[src/rtl/ucode_sequencer_if.sv]
// Fetch-side and ROM-side signals of the multiply microcode sequencer.
// master drives requests and ROM data; slave is the sequencer.
interface ucode_sequencer_if #(
  parameter int ADDR_W = 5
);
  logic              start;
  logic [6:0]        mul_opcode;
  logic [3:0]        mul_rd;
  logic [3:0]        mul_rs;
  logic [15:0]       mul_imm;
  logic              stall;
  logic              abort;
  logic [ADDR_W-1:0] rom_addr;
  logic [31:0]       rom_data;
  logic [31:0]       ucode_instruction;
  logic              ucode_valid;
  logic              ucode_flag;
  logic              ucode_done;
  logic              illegal_op;
  logic [15:0]       ucode_count;

  modport master (
    output start, mul_opcode, mul_rd, mul_rs, mul_imm, stall, abort, rom_data,
    input  rom_addr, ucode_instruction, ucode_valid, ucode_flag, ucode_done,
           illegal_op, ucode_count
  );

  modport slave (
    input  start, mul_opcode, mul_rd, mul_rs, mul_imm, stall, abort, rom_data,
    output rom_addr, ucode_instruction, ucode_valid, ucode_flag, ucode_done,
           illegal_op, ucode_count
  );
endinterface

[src/rtl/ucode_sequencer.sv]
// Multiply microcode sequencer: first word 1 cycle after start, done pulse after LEN words; stall freezes RUN, abort cancels.
// Defining UCODE_PERF_EN builds the saturating issued-word counter driven on ucode_count.
module ucode_sequencer #(
  parameter int          ADDR_W  = 5,
  parameter int          ENTRY0  = 0,
  parameter int          LEN0    = 6,
  parameter int          ENTRY1  = 6,
  parameter int          LEN1    = 6,
  parameter int          ENTRY2  = 12,
  parameter int          LEN2    = 8,
  parameter int          ENTRY3  = 20,
  parameter int          LEN3    = 8,
  parameter logic [3:0]  RD_TAG  = 4'hE,
  parameter logic [3:0]  RS_TAG  = 4'hD,
  parameter logic [15:0] IMM_TAG = 16'hFFFF
) (
  input logic              clk,
  input logic              rst,
  ucode_sequencer_if.slave bus
);
  localparam int LEN_W = ADDR_W + 1;

  typedef enum logic [1:0] {IDLE, RUN, DONE} state_t;

  state_t            state, state_nxt;
  logic [ADDR_W-1:0] addr_q;
  logic [ADDR_W-1:0] sel_entry;
  logic [LEN_W-1:0]  sel_len;
  logic [LEN_W-1:0]  len_q;
  logic [LEN_W-1:0]  step_q;
  logic [3:0]        rd_q;
  logic [3:0]        rs_q;
  logic [15:0]       imm_q;
  logic              legal;
  logic              last_step;
  logic              illegal_q;
  logic              accept;

  always_comb begin
    legal     = 1'b1;
    sel_entry = '0;
    sel_len   = '0;
    case (bus.mul_opcode)
      7'b0010000: begin sel_entry = ADDR_W'(ENTRY0); sel_len = LEN_W'(LEN0); end
      7'b0011000: begin sel_entry = ADDR_W'(ENTRY1); sel_len = LEN_W'(LEN1); end
      7'b0110000: begin sel_entry = ADDR_W'(ENTRY2); sel_len = LEN_W'(LEN2); end
      7'b0111000: begin sel_entry = ADDR_W'(ENTRY3); sel_len = LEN_W'(LEN3); end
      default:    legal = 1'b0;
    endcase
  end

  assign accept    = (state == IDLE) && bus.start && legal;
  assign last_step = (step_q == (len_q - LEN_W'(1)));

  always_ff @(posedge clk or negedge rst) begin
    if (!rst) state <= IDLE;
    else      state <= state_nxt;
  end

  always_comb begin
    state_nxt = state;
    case (state)
      IDLE:    if (accept) state_nxt = RUN;
      RUN: begin
        if (bus.abort)                       state_nxt = IDLE;
        else if (!bus.stall && last_step)    state_nxt = DONE;
      end
      DONE:    state_nxt = IDLE;
      default: state_nxt = IDLE;
    endcase
  end

  // Tagged operand fields are replaced independently; opcode bits and bit 16 always pass through.
  always_comb begin
    bus.ucode_valid       = 1'b0;
    bus.ucode_flag        = 1'b0;
    bus.ucode_done        = 1'b0;
    bus.ucode_instruction = '0;
    case (state)
      RUN: begin
        bus.ucode_valid       = 1'b1;
        bus.ucode_flag        = 1'b1;
        bus.ucode_instruction = bus.rom_data;
        if (bus.rom_data[24:21] == RD_TAG)  bus.ucode_instruction[24:21] = rd_q;
        if (bus.rom_data[20:17] == RS_TAG)  bus.ucode_instruction[20:17] = rs_q;
        if (bus.rom_data[15:0]  == IMM_TAG) bus.ucode_instruction[15:0]  = imm_q;
      end
      DONE: begin
        bus.ucode_flag = 1'b1;
        bus.ucode_done = !bus.abort;
      end
      default: ;
    endcase
  end

  always_ff @(posedge clk or negedge rst) begin
    if (!rst) begin
      addr_q    <= '0;
      len_q     <= '0;
      step_q    <= '0;
      rd_q      <= '0;
      rs_q      <= '0;
      imm_q     <= '0;
      illegal_q <= 1'b0;
    end else begin
      illegal_q <= (state == IDLE) && bus.start && !legal;
      if (accept) begin
        addr_q <= sel_entry;
        len_q  <= sel_len;
        step_q <= '0;
        rd_q   <= bus.mul_rd;
        rs_q   <= bus.mul_rs;
        imm_q  <= bus.mul_imm;
      end else if ((state == RUN) && !bus.abort && !bus.stall && !last_step) begin
        addr_q <= addr_q + ADDR_W'(1);
        step_q <= step_q + LEN_W'(1);
      end
    end
  end

  assign bus.rom_addr   = addr_q;
  assign bus.illegal_op = illegal_q;

`ifdef UCODE_PERF_EN
  logic [15:0] count_q;

  always_ff @(posedge clk or negedge rst) begin
    if (!rst)
      count_q <= '0;
    else if ((state == RUN) && !bus.stall && !bus.abort && (count_q != 16'hFFFF))
      count_q <= count_q + 16'd1;
  end

  assign bus.ucode_count = count_q;
`else
  assign bus.ucode_count = 16'h0000;
`endif
endmodule

[src/flat_wrapper.sv]
// flat-port wrapper written by rule: the top's interface ports become plain ports
module ucode_sequencer_flat 
#(
  parameter int          ADDR_W  = 5,
  parameter int          ENTRY0  = 0,
  parameter int          LEN0    = 6,
  parameter int          ENTRY1  = 6,
  parameter int          LEN1    = 6,
  parameter int          ENTRY2  = 12,
  parameter int          LEN2    = 8,
  parameter int          ENTRY3  = 20,
  parameter int          LEN3    = 8,
  parameter logic [3:0]  RD_TAG  = 4'hE,
  parameter logic [3:0]  RS_TAG  = 4'hD,
  parameter logic [15:0] IMM_TAG = 16'hFFFF
)
  (clk, rst, bus_start, bus_mul_opcode, bus_mul_rd, bus_mul_rs, bus_mul_imm, bus_stall, bus_abort, bus_rom_data, bus_rom_addr, bus_ucode_instruction, bus_ucode_valid, bus_ucode_flag, bus_ucode_done, bus_illegal_op, bus_ucode_count);
  ucode_sequencer_if #(.ADDR_W(ADDR_W)) bus_i ();
  input logic clk;
  input logic rst;
  input wire logic [$bits(bus_i.start)-1:0] bus_start;
  input wire logic [$bits(bus_i.mul_opcode)-1:0] bus_mul_opcode;
  input wire logic [$bits(bus_i.mul_rd)-1:0] bus_mul_rd;
  input wire logic [$bits(bus_i.mul_rs)-1:0] bus_mul_rs;
  input wire logic [$bits(bus_i.mul_imm)-1:0] bus_mul_imm;
  input wire logic [$bits(bus_i.stall)-1:0] bus_stall;
  input wire logic [$bits(bus_i.abort)-1:0] bus_abort;
  input wire logic [$bits(bus_i.rom_data)-1:0] bus_rom_data;
  output wire logic [$bits(bus_i.rom_addr)-1:0] bus_rom_addr;
  output wire logic [$bits(bus_i.ucode_instruction)-1:0] bus_ucode_instruction;
  output wire logic [$bits(bus_i.ucode_valid)-1:0] bus_ucode_valid;
  output wire logic [$bits(bus_i.ucode_flag)-1:0] bus_ucode_flag;
  output wire logic [$bits(bus_i.ucode_done)-1:0] bus_ucode_done;
  output wire logic [$bits(bus_i.illegal_op)-1:0] bus_illegal_op;
  output wire logic [$bits(bus_i.ucode_count)-1:0] bus_ucode_count;
  assign bus_i.start = bus_start;
  assign bus_i.mul_opcode = bus_mul_opcode;
  assign bus_i.mul_rd = bus_mul_rd;
  assign bus_i.mul_rs = bus_mul_rs;
  assign bus_i.mul_imm = bus_mul_imm;
  assign bus_i.stall = bus_stall;
  assign bus_i.abort = bus_abort;
  assign bus_i.rom_data = bus_rom_data;
  assign bus_rom_addr = bus_i.rom_addr;
  assign bus_ucode_instruction = bus_i.ucode_instruction;
  assign bus_ucode_valid = bus_i.ucode_valid;
  assign bus_ucode_flag = bus_i.ucode_flag;
  assign bus_ucode_done = bus_i.ucode_done;
  assign bus_illegal_op = bus_i.illegal_op;
  assign bus_ucode_count = bus_i.ucode_count;
  ucode_sequencer #(.ADDR_W(ADDR_W), .ENTRY0(ENTRY0), .LEN0(LEN0), .ENTRY1(ENTRY1), .LEN1(LEN1), .ENTRY2(ENTRY2), .LEN2(LEN2), .ENTRY3(ENTRY3), .LEN3(LEN3), .RD_TAG(RD_TAG), .RS_TAG(RS_TAG), .IMM_TAG(IMM_TAG)) u_core (.clk(clk), .rst(rst), .bus(bus_i));
endmodule
[config.mk]
export PLATFORM = asap7
export DESIGN_NAME = ucode_sequencer_flat
export DESIGN_NICKNAME = d
export VERILOG_FILES = /design/src/rtl/ucode_sequencer_if.sv /design/src/rtl/ucode_sequencer.sv /design/src/flat_wrapper.sv
export SDC_FILE = /design/constraint.sdc
export NUM_CORES = 1
export LEC_CHECK = 0
export BUFFER_PORTS_ARGS = -buffer_cell BUFx2_ASAP7_75t_R
export CAP_MARGIN = 10
export CORE_ASPECT_RATIO = 0.9
export CORE_MARGIN = 2.5
export CORE_UTILIZATION = 50
export CORNER = TC
export CTS_BUF_LIST = BUFx8_ASAP7_75t_R
export CTS_CLUSTER_SIZE = 24
export DETAILED_ROUTE_END_ITERATION = 10
export PLACE_DENSITY = 0.83
export SLEW_MARGIN = 20
export SYNTH_ARGS = -nofsm -noshare
export SYNTH_HDL_FRONTEND = slang
export SYNTH_SLANG_ARGS = --single-unit
export TNS_END_PERCENT = 30
[constraint.sdc]
# times in ps, capacitances in fF
create_clock -name clk -period 360 [get_ports clk]
set_input_delay 90 -clock clk [delete_from_list [all_inputs] [get_ports clk]]
set_output_delay 90 -clock clk [all_outputs]
set_load 0.5 [all_outputs]
==> metrics.md, run 1 <==
| Metric | Value |
|---|---|
| Die X | approximately 14 microns |
| Final setup violation count | 0 |
| Fin crit period | 356 ps |
| FFs w/ async S/R, synth | 100% |
| Sequential area share after synthesis | between 40% and 50% |
| WL/cell | 2.14 microns |
| CP Launch Type | input port |
| Clk slew on worst S/H paths | between 15 and 20 ps |
| Main synth FF type | DFFASRHQNx1 |
| Final hold viol count | 0 |
| Final Max Tran Viols | 0 |
| Tcrit/Tclk final | 98.8% |
| Worst skew pair latency | 47 ps |
| Drt first-iter violations | 96 |
| Data required time at the worst endpoint | approximately 270 ps |
| Fin Setup TNS | 0 ps |
| Drt drc | 0 |
| Total number of vias | 3167 |
| First-pass GRT wire length | 1590 microns |
| WP data arrival | 266 ps |
| CTS root buffer | BUFx8 |
| Count of cell types in the netlist | 33 |
| # clock sinks | 40 |
| Ant diodes | 0 |
| Hold Path Cell Cnt | 2 |
| Mean area per synthesized cell | 0.128 sq um |
| TritonRoute pass-1 iters | 4 |
| Slew margin rel. | about 41% |
| CP Cell Sequence | BUFx2, AND5x1, AND5x2, NAND2x2, OA211x2, BUFx3 |
| Core box area | 70.2 sq um |
| CTS buffer count | 5 |
| Flop and latch count out of synthesis | 40 |
| CP delay by family, top | simple AND/OR/NAND/NOR gates |
| Layout Area Growth over Synthesis | 33.0% |
| Worst Hold Class | input port to flip-flop |
| Clock Skew | 2.41 ps |
| RD Place Congestion | 0.546 |
| R2R depth | 5 |
| Levels on crit path | 6 |
| Row count | 29 |
| Top cell type's share of synthesized area | 41.5% |
| Peak VDD IR | approximately 2700 uV |
| Clock buffer depth | 2 |
| Largest net degree at the start of global routing | between 40 and 50 |
| Tightest Pin Transition | 190 ps |
| Max Fclk | 2810 MHz |
| Worst setup path startpoint | bus_rom_data[9] |
| Post-route ant nets | 0 |
| Max-cap violations | 0 |
| Leak Pwr | roughly 38 nW |
| Tot GR Track Use | 6.80% |
| RSZ-0062 raised after global routing | no |
| Vias in the first global route | ~3.1k |
| Share of layout cells above drive strength 1 | between 30 and 40% |
| Port Buffer Count | 108 |
| Top area cells in the synthesized netlist | DFFASRHQNx1 42%, AND3x1 9.8%, AO21x1 6.7% |
| Final wirelength | approximately 1100 microns |
| Power density over cell area | a little under 7000 nW/um^2 |
| CP Class | input port to primary output |
| CP bufs+invs | 2 |
| Nets | 502 |
| Vias per inst | 6.42 |
| CTS tree | done |
| Die height | 13.1 microns |
| Worst r2r src | u_core.len_q[2] |
| CP max FO | 8 |
| Htree depth | 2 |
| Synthesized area | 36.5 sq um |
| Critical path's slowest cell | AND5x2 |
| Worst setup EP type | primary output |
| Post-synth top area cell | DFFASRHQNx1 |
| DP HPWL | ~880 microns |
| Min-Delay Startpoint | bus_mul_rd[1] |
| Outcome | finished, final reports clean |
| Ports | 125 |
| Syn. warnings | 1 |
| Total global routing overflow | 0 |
| Mapped Cells | 285 |
| Die ar. | 184 sq um |
| Initial Util | 52.0% |
| Cts hold-fix bufs | 0 |
| Slowest stage delay, CP | 43 ps |
| Hold WS | approximately 60 ps |
==> power breakdown <==
| group | switching, mW | internal [mW] | leakage, nW |
|---|---|---|---|
| Clock | 0.0433 | 0.0496 | 1.35 |
| Combinational | 0.0430 | 0.0486 | 29.8 |
| Sequential | 0.0177 | 0.135 | 6.62 |
==> cell families (layout without fill, tap and decap cells) <==
family,Yosys count,count (layout),share of synthesized area (%)
other cells,2,56,0.240
simple gates,98,99,25.2
buf+inv,78,173,11.9
compound gates,63,63,19.2
xor+xnor,4,4,1.84
flops,40,40,41.5
==> layout by cell type (no fill, tap or decap), types with 2 or more instances in the layout <==
| cell type | count |
|---|---|
| AND2x2 | 5 |
| AND3x1 | 41 |
| AND4x1 | 13 |
| AND5x1 | 3 |
| AO21x1 | 28 |
| AO31x2 | 3 |
| AOI21x1 | 2 |
| BUFx2 | 100 |
| BUFx3 | 18 |
| BUFx8 | 5 |
| DFFASRHQNx1 | 40 |
| INVx1 | 47 |
| INVx2 | 2 |
| NAND2x1 | 4 |
| NAND2x2 | 2 |
| NOR2x1 | 12 |
| OA211x2 | 17 |
| OA21x2 | 8 |
| OR3x1 | 5 |
| OR4x1 | 5 |
| OR5x1 | 4 |
| TIEHIx1 | 40 |
| TIELOx1 | 16 |
| XNOR2x1 | 2 |
==> synth_stat cells, drive strengths merged, types with 2 or more instances <==
cell,n
AND2,6
AO221,2
OR4,5
AO21,28
OR5,4
XNOR2,3
AND3,41
OA211,17
AO31,3
OR3,6
INV,47
DFFASRHQN,40
AOI21,2
OA21,8
NOR2,12
NAND2,5
AND4,13
BUF,31
AND5,4
==> registers in the layout, summed over array words and instances (netlist names) <==
name,flops
u_core.imm_q,16
u_core.step_q,6
u_core.bus.rom_addr,5
u_core.rd_q,4
u_core.rs_q,4
u_core.len_q,2
u_core.state,2
u_core.bus.illegal_op,1
==> per-stage QoR <==
step	util (%)	area (sq um)	setup slack, ps	power (mW)	instances
floorplan	-	38.9	7.60	0.217	339
global placement	66.9	46.9	-23.8	0.243	483
detailed placement	66.9	46.9	-27.9	0.245	483
CTS	68.9	48.4	1.06	0.338	492
global route	69.2	48.6	0.629	0.349	493
finish	69.2	48.6	4.48	0.337	493
==> cell type report <==
class,instances,area [sq um]
Tie cell,56,2.45
Tap cell,58,1.69
Fill cell,407,21.6
Sequential cell,40,15.2
Multi-Input combinational cell,166,17.3
Clock buffer,5,0.875
Clock inverter,3,0.175
Inverter,47,2.07
Timing Repair Buffer,118,8.86
==> what timing repair did <==
item | in CTS | in global routing
endpoints found under the setup margin | 15 | 16
resized for setup | 3 | 8
setup buffers | 0 | 1
gates cloned | 1 | 0
pin swaps | 2 | 10
==> path summary, 6_finish.rpt <==
kind / to / slack [ps]
setup / recovery: bus_ucode_instruction[6] / 4
max in group asynchronous: u_core.imm_q[2] / 245
hold reg to reg: u_core.rs_q[1] / 69
min in group asynchronous: u_core.state[1] / 66
hold / removal: u_core.rd_q[1] / 62
setup reg to reg: u_core.bus.rom_addr[3] / 54
==> routing by layer <==
| layer | vias to the layer above | track usage [%] | routed length [microns] |
|---|---|---|---|
| M5 | 0 | 3.51 | 90 |
| M6 | 0 | 0 | 0 |
| M1 | 1214 | - | - |
| M3 | 254 | 12.4 | 440 |
| M7 | - | 0 | 0 |
| M2 | 1636 | 13.0 | 338 |
| M4 | 63 | 4.78 | 184 |
Note: power is estimated with default switching activity, not from simulation.
==> run 2, diff against run 1 <==
--- a/config.mk
+++ b/config.mk
@@ -9,12 +9,12 @@
 export CAP_MARGIN = 10
 export CORE_ASPECT_RATIO = 0.9
 export CORE_MARGIN = 2.5
-export CORE_UTILIZATION = 50
+export CORE_UTILIZATION = 49
 export CORNER = TC
-export CTS_BUF_LIST = BUFx8_ASAP7_75t_R
+export CTS_BUF_LIST = BUFx16f_ASAP7_75t_R
 export CTS_CLUSTER_SIZE = 24
 export DETAILED_ROUTE_END_ITERATION = 10
-export PLACE_DENSITY = 0.83
+export PLACE_DENSITY = 0.82
 export SLEW_MARGIN = 20
 export SYNTH_ARGS = -nofsm -noshare
 export SYNTH_HDL_FRONTEND = slang
==> run 2 against run 1 <==
Core utilization increased by 0.45 points. Non-clock buffer count decreased by 2. Via count increased by 2.6%. Largest power group unchanged.
==> metrics.md, run 2 (same netlist as run 1, synthesis figures left out) <==
| Metric | Value |
|---|---|
| Tightest Pin Transition | 183 ps (was 190 ps) |
| # clock sinks | 40 (unchanged) |
| Critical path's slowest cell | AND5x2 (unchanged) |
| Worst skew pair latency | 40 ps (was 47 ps) |
| Flop2flop setup slack | 47 ps (was 54 ps) |
| Slowest stage delay, CP | 41 ps (was 43 ps) |
| Final Max Tran Viols | 0 (unchanged) |
| Layout Area Growth over Synthesis | 34.7% (was 33.0%) |
| Peak VDD IR | 3270 uV (was 2720 uV) |
| Data required time at the worst endpoint | 270 ps (about the same) |
| Min-Delay Startpoint | u_core.step_q[3] (was bus_mul_rd[1]) |
| Power density over cell area | 8040 nW/um^2 (was 6940 nW/um^2) |
| Htree depth | 2 (unchanged) |
| Final Cell Area | 49.2 sq um (was 48.6 sq um) |
| Number of flip-flops under the largest register name | 16 (unchanged) |
| Share of layout cells above drive strength 1 | 38.8% (was 38.9%) |
| Hold WS | 69.0 ps (was 61.8 ps) |
| Fin cells | 491 (was 493) |
| Total number of vias | 3248 (was 3167) |
| Core box area | 70.6 sq um (was 70.2 sq um) |
| Hold Path End | u_core.step_q[3] (was u_core.rd_q[1]) |
| Clock buffer depth | 2 (unchanged) |
| RD Place Congestion | 0.560 (was 0.546) |
| Cells after DPL | 482 (was 483) |
| CTS tree | done (unchanged) |
| Max-cap violations | 0 (unchanged) |
| Initial Util | 51.7% (was 52.0%) |
| WP data arrival | 265 ps (was 266 ps) |
| Vias per inst | 6.62 (was 6.42) |
| Max Fclk | 2820 MHz (was 2810 MHz) |
| Most frequent cells in the layout | 108 x BUFx2, 47 x INVx1, 41 x AND3x1, 40 x DFFASRHQNx1, 40 x TIEHIx1 (was 100 x BUFx2, 47 x INVx1, 41 x AND3x1, 40 x DFFASRHQNx1, 40 x TIEHIx1) |
| Leak Pwr | 38.4 nW (was 37.7 nW) |
| RSZ-0062 raised after global routing | no (unchanged) |
| Cts hold-fix bufs | 0 (unchanged) |
| Tcrit/Tclk final | 98.6% (was 98.8%) |
| Ant diodes | 0 (unchanged) |
| Ports | 125 (unchanged) |
| Final wirelength | 1080 microns (was 1050 microns) |
| Worst r2r src | u_core.len_q[2] (unchanged) |
| Total global routing overflow | 0 (unchanged) |
| Drt drc | 0 (unchanged) |
| R2R depth | 5 (unchanged) |
| Clock Skew | 2.26 ps (was 2.41 ps) |
| Hold Path Cell Cnt | 1 (was 2) |
| Reg2reg end | u_core.step_q[2] (was u_core.bus.rom_addr[3]) |
| CTS buffer count | 5 (unchanged) |
| WL/cell | 2.20 microns (was 2.14 microns) |
| Drt first-iter violations | 110 (was 96) |
| First-pass GRT wire length | 1590 microns (about the same) |
| Nets | 500 (was 502) |
| Filler cells | 388 (was 407) |
| TritonRoute pass-1 iters | 3 (was 4) |
| Clk slew on worst S/H paths | 11 ps (was 16 ps) |
| CTS root buffer | BUFx16f (was BUFx8) |
| Fin crit period | 355 ps (was 356 ps) |
| Die X | 14.1 microns (was 14.0 microns) |
| CP bufs+invs | 2 (unchanged) |
| Die ar. | 186 sq um (was 184 sq um) |
| Worst Hold Class | flip-flop to flip-flop (was input port to flip-flop) |
| Largest net degree at the start of global routing | 41 (unchanged) |
| Reg with most FFs | u_core.imm_q (unchanged) |
| Placed instance area | 46.8 sq um (was 46.9 sq um) |
| Port Buffer Count | 108 (unchanged) |
| Worst setup EP type | primary output (unchanged) |
| CP delay by family, top | simple AND/OR/NAND/NOR gates (unchanged) |
| Vias in the first global route | 2952 (was 3056) |
| Slew margin rel. | 42.8% (was 40.6%) |
| DP HPWL | 879 microns (about the same) |
| Post-route ant nets | 0 (unchanged) |
| Row count | 29 (unchanged) |
| Final hold viol count | 0 (unchanged) |
| Tot GR Track Use | 6.67% (was 6.80%) |
| CP max FO | 8 (unchanged) |
| CP Cell Sequence | BUFx2, AND5x2, AND5x2, NAND2x2, OA211x2, BUFx2 (was BUFx2, AND5x1, AND5x2, NAND2x2, OA211x2, BUFx3) |
| Final setup violation count | 0 (unchanged) |
| CP Class | input port to primary output (unchanged) |
| Outcome | finished, final reports clean (unchanged) |
| CP Launch Type | input port (unchanged) |
| Commonest non-fill, non-tap cell in the layout | BUFx2 (unchanged) |
| Die height | 13.2 microns (was 13.1 microns) |
-- run 2: changes by cell type in the layout (fill, tap and decap cells not counted), sizes merged --
cell | before | now
BUF | 123 | 121
-- run 2: worst reg2reg max path: cells and delay by family (launching register included) --
family | cells | stage delay (ps)
AND/OR/NAND/NOR | 3 | 114
flip-flops | 1 | 85
AO/OA/AOI/OAI | 1 | 63
XOR/XNOR | 1 | 34
-- run 2: final cells by class --
| class | count | area (sq um) | share of cell area [%] |
|---|---|---|---|
| clock buffer | 5 | 1.60 | 3.26 |
| clock inverter | 3 | 0.175 | 0.356 |
| inverter | 47 | 2.07 | 4.21 |
| multi-input combinational | 166 | 17.5 | 35.5 |
| sequential | 40 | 15.2 | 30.8 |
| tap | 58 | 1.69 | 3.44 |
| tie | 56 | 2.45 | 4.98 |
| timing repair buffer | 116 | 8.57 | 17.4 |
-- run 2: metal layers --
layer	track usage (%)	vias up	wire [microns]
M7	0	-	0
M6	0	0	0
M5	3.80	0	96
M4	5.38	63	208
M3	10.8	263	425
M2	13.4	1713	349
M1	-	1209	-
-- run 2: what timing repair did --
item	in CTS	in global routing
gates cloned	1	0
endpoints found under the setup margin	15	4
pin swaps	2	0
setup buffers	0	0
resized for setup	3	1
-- run 2: per-stage QoR --
stage,setup WS (ps),setup TNS (ps),power (mW),utilization (%)
5_1_grt,1.27,0,0.408,69.6
3_3_place_gp,-22.9,-338,0.243,66.3
4_1_cts,4.50,0,0.395,69.4
3_5_place_dp,-26.4,-386,0.244,66.3
2_1_floorplan,7.60,0,0.217,-
6_report,4.96,0,0.395,69.6
-- run 2: how the worst max path moves through the flow --
| stage | startpoint | endpoint | cells past startpoint |
|---|---|---|---|
| CTS | bus_rom_data[3] | bus_ucode_instruction[7] | 6 |
| detailed placement | bus_rom_data[3] | bus_ucode_instruction[7] | 6 |
| finish | bus_rom_data[3] | bus_ucode_instruction[7] | 6 |
| global route | bus_rom_data[3] | bus_ucode_instruction[3] | 6 |
| floorplan | bus_rom_data[2] | bus_ucode_instruction[10] | 5 |
| global placement | bus_rom_data[3] | bus_ucode_instruction[2] | 6 |
-- run 2: power breakdown --
group          internal [mW]  leakage [nW]  switching (mW)
Sequential             0.136          6.62          0.0178
Clock                 0.0981          2.71          0.0524
Combinational         0.0482          29.0          0.0431
Total                  0.282          38.4           0.113
==> run 3, diff against run 2 <==
--- a/config.mk
+++ b/config.mk
@@ -14,6 +14,7 @@
 export CTS_BUF_LIST = BUFx16f_ASAP7_75t_R
 export CTS_CLUSTER_SIZE = 24
 export DETAILED_ROUTE_END_ITERATION = 10
+export GPL_TIMING_DRIVEN = 0
 export PLACE_DENSITY = 0.82
 export SLEW_MARGIN = 20
 export SYNTH_ARGS = -nofsm -noshare
==> run 3 against run 2 <==
The flow now finishes with violations (negative setup slack). Wire length up 4.4%. Register-to-register slack about the same. Total power up 2.4%. Die area unchanged. Hold slack worse by 0.55 ps. Clock power grew 3%. Via count is 1.9% higher. Non-clock buffer count increased by 27. Sequential cell count did not move. Sequential share of layout area shrank 1.6 points.
==> metrics.md, run 3 (same netlist as run 1, synthesis figures left out) <==
| Metric | Value |
|---|---|
| Outcome | complete, but fails checks (was finished, final reports clean) |
| Failing checks | negative setup slack |
| Filler cells | 390 (was 388) |
| Die height | 13.2 microns (unchanged) |
| M3 routed WL | 445 microns (was 425 microns) |
| Reg with most FFs | u_core.imm_q (unchanged) |
| Tot GR Track Use | 7.07% (was 6.67%) |
| Total global routing overflow | 0 (unchanged) |
| Nets | 526 (was 500) |
| Worst skew pair latency | 41 ps (was 40 ps) |
| RSZ-0062 raised after global routing | yes (was no) |
| Tightest Pin Transition | 178 ps (was 183 ps) |
| Worst Hold Class | flip-flop to flip-flop (unchanged) |
| Ports | 125 (unchanged) |
| Switch Pwr | 0.118 mW (was 0.113 mW) |
| Final hold viol count | 0 (unchanged) |
| Peak VDD IR | 3190 uV (was 3270 uV) |
| Power density over cell area | 7810 nW/um^2 (was 8040 nW/um^2) |
| Combinational power share | 23.6% (was 23.1%) |
| Placed instance area | 48.4 sq um (was 46.8 sq um) |
| TritonRoute pass-1 iters | 3 (unchanged) |
| WL/cell | 2.18 microns (was 2.20 microns) |
| Final Max Tran Viols | 0 (unchanged) |
| Register area | 15.2 sq um (unchanged) |
| Commonest non-fill, non-tap cell in the layout | BUFx2 (unchanged) |
| CP Cell Sequence | BUFx12f, AND4x1, AND5x2, NAND2x2, BUFx6f, OA211x2, BUFx3 (was BUFx2, AND5x2, AND5x2, NAND2x2, OA211x2, BUFx2) |
| WP data arrival | 271 ps (was 265 ps) |
| Slew margin rel. | 44.4% (was 42.8%) |
| Post-Place Setup Slack | -40.2 ps (was -26.4 ps) |
| Critical path's slowest cell | AND5x2 (unchanged) |
| Core box area | 70.6 sq um (unchanged) |
| Most Crowded Layer GR | M2 (unchanged) |
| Vias in the first global route | 3126 (was 2952) |
| DP HPWL | 912 microns (was 879 microns) |
| Port Buffer Count | 108 (unchanged) |
| First-pass GRT wire length | 1680 microns (was 1590 microns) |
| Final Cell Area | 51.8 sq um (was 49.2 sq um) |
| Cts hold-fix bufs | 0 (unchanged) |
| Slowest stage delay, CP | 46 ps (was 41 ps) |
| WL M2 | 360 microns (was 349 microns) |
| CP Class | input port to primary output (unchanged) |
| Min-Delay Startpoint | u_core.step_q[3] (unchanged) |
| Final WS setup | -0.683 ps (was 4.96 ps) |
| Tcrit/Tclk final | 100% (was 98.6%) |
| Largest net degree at the start of global routing | 41 (unchanged) |
| Clock buffer depth | 2 (unchanged) |
| Die X | 14.1 microns (unchanged) |
| Row count | 29 (unchanged) |
| Multi-input gate area | 17.3 sq um (was 17.5 sq um) |
| Most frequent cells in the layout | 115 x BUFx2, 46 x INVx1, 41 x AND3x1, 40 x DFFASRHQNx1, 40 x TIEHIx1 (was 108 x BUFx2, 47 x INVx1, 41 x AND3x1, 40 x DFFASRHQNx1, 40 x TIEHIx1) |
| CP max FO | 5 (was 8) |
| Max-cap violations | 0 (unchanged) |
| Global-route M3 utilization | 11.7% (was 10.8%) |
| CP Launch Type | input port (unchanged) |
| Worst r2r src | u_core.len_q[2] (unchanged) |
| CTS root buffer | BUFx16f (unchanged) |
| Htree depth | 2 (unchanged) |
| Post-route ant nets | 0 (unchanged) |
| Leak Pwr | 44.1 nW (was 38.4 nW) |
| Share of layout cells above drive strength 1 | 42.5% (was 38.8%) |
| Drt drc | 0 (unchanged) |
| Layout Area Growth over Synthesis | 41.9% (was 34.7%) |
| Clock network power share | 38.4% (was 38.1%) |
| Routing usage on M4 | 5.42% (was 5.38%) |
| M2 GRT Util | 14.1% (was 13.4%) |
| Die ar. | 186 sq um (unchanged) |
| Max Fclk | 2770 MHz (was 2820 MHz) |
| M4 WL | 217 microns (was 208 microns) |
| RD Place Congestion | 0.538 (was 0.560) |
| Clk slew on worst S/H paths | 11 ps (about the same) |
| Worst setup EP type | primary output (unchanged) |
| Total number of vias | 3310 (was 3248) |
| CTS buffer count | 5 (unchanged) |
| Clock Skew | 2.90 ps (was 2.26 ps) |
| Final Power | 0.405 mW (was 0.395 mW) |
| Final setup violation count | 3 (was 0) |
| Data required time at the worst endpoint | 270 ps (about the same) |
| Initial Util | 51.7% (unchanged) |
| Ant diodes | 0 (unchanged) |
| Internal power | 0.287 mW (was 0.282 mW) |
| Drt first-iter violations | 70 (was 110) |
| Switching part of the total | 29.1% (was 28.7%) |
| # clock sinks | 40 (unchanged) |
| Fin crit period | 361 ps (was 355 ps) |
| CTS tree | done (unchanged) |
| Hold WS | 68.4 ps (was 69.0 ps) |
| Final wirelength | 1130 microns (was 1080 microns) |
| Number of flip-flops under the largest register name | 16 (unchanged) |
| Seq pwr share | 38.0% (was 38.8%) |
| Worst setup path startpoint | bus_rom_data[7] (was bus_rom_data[3]) |
| Vias per inst | 6.40 (was 6.62) |
run 3: changes by cell type in the layout (fill, tap and decap cells not counted):
cell | previous run | this run
BUFx12f | 0 | 1
BUFx2 | 108 | 115
BUFx3 | 8 | 22
BUFx6f | 0 | 5
INVx1 | 47 | 46
INVx4 | 0 | 1
NAND2x2 | 2 | 1
run 3: metrics by stage:
stage          util, %  TNS (ps)  std cells
2_1_floorplan        -         0        339
3_3_place_gp      68.6      -413        505
3_5_place_dp      68.6      -419        505
4_1_cts           72.9         0        517
5_1_grt           73.4     -33.2        517
6_report          73.4     -1.18        517
run 3: power groups by stage:
stage	clock (mW)	combinational [mW]	sequential, mW
2_1_floorplan	0	0.0642	0.153
3_5_place_dp	0	0.0922	0.155
4_1_cts	0.156	0.0937	0.154
6_report	0.155	0.0954	0.154
5_1_grt	0.160	0.101	0.155
3_3_place_gp	0	0.0907	0.155
run 3: critical path: cells and delay by family:
kind	cells	cell delay (ps)
buffers and inverters	3	52
AOI/OAI and AO/OA	1	31
and+or+nand+nor	3	96
run 3: what timing repair did:
action	4_1_cts	5_1_grt
pin swaps	4	8
setup buffers	3	0
cloned	1	0
resized for setup	26	9
endpoints found under the setup margin	24	15
run 3: cell type report:
class | instances | area share [%]
Buffer | 31 | 4.56
Clock buffer | 5 | 3.10
Clock inverter | 3 | 0.422
Inverter | 47 | 4.00
Multi-Input combinational cell | 165 | 33.4
Sequential cell | 40 | 29.3
Tap cell | 58 | 3.26
Tie cell | 56 | 4.73
Timing Repair Buffer | 112 | 17.3
run 3: layer usage:
metal | share of wire [%] | up-vias
M7 | 0 | -
M6 | 0 | 0
M5 | 9.1 | 2
M4 | 19 | 67
M3 | 39 | 283
M2 | 32 | 1699
M1 | - | 1259
run 3: path summary, 6_finish.rpt:
check                      slack (ps)  cells after the start                        to
setup / recovery                 -0.7                      7  bus_ucode_instruction[7]
hold / removal                     68                      1          u_core.step_q[3]
setup reg to reg                   48                      5    u_core.bus.rom_addr[3]
hold reg to reg                    68                      1          u_core.step_q[3]
max in group asynchronous         243                      1          u_core.step_q[4]
min in group asynchronous          80                      1          u_core.imm_q[12]
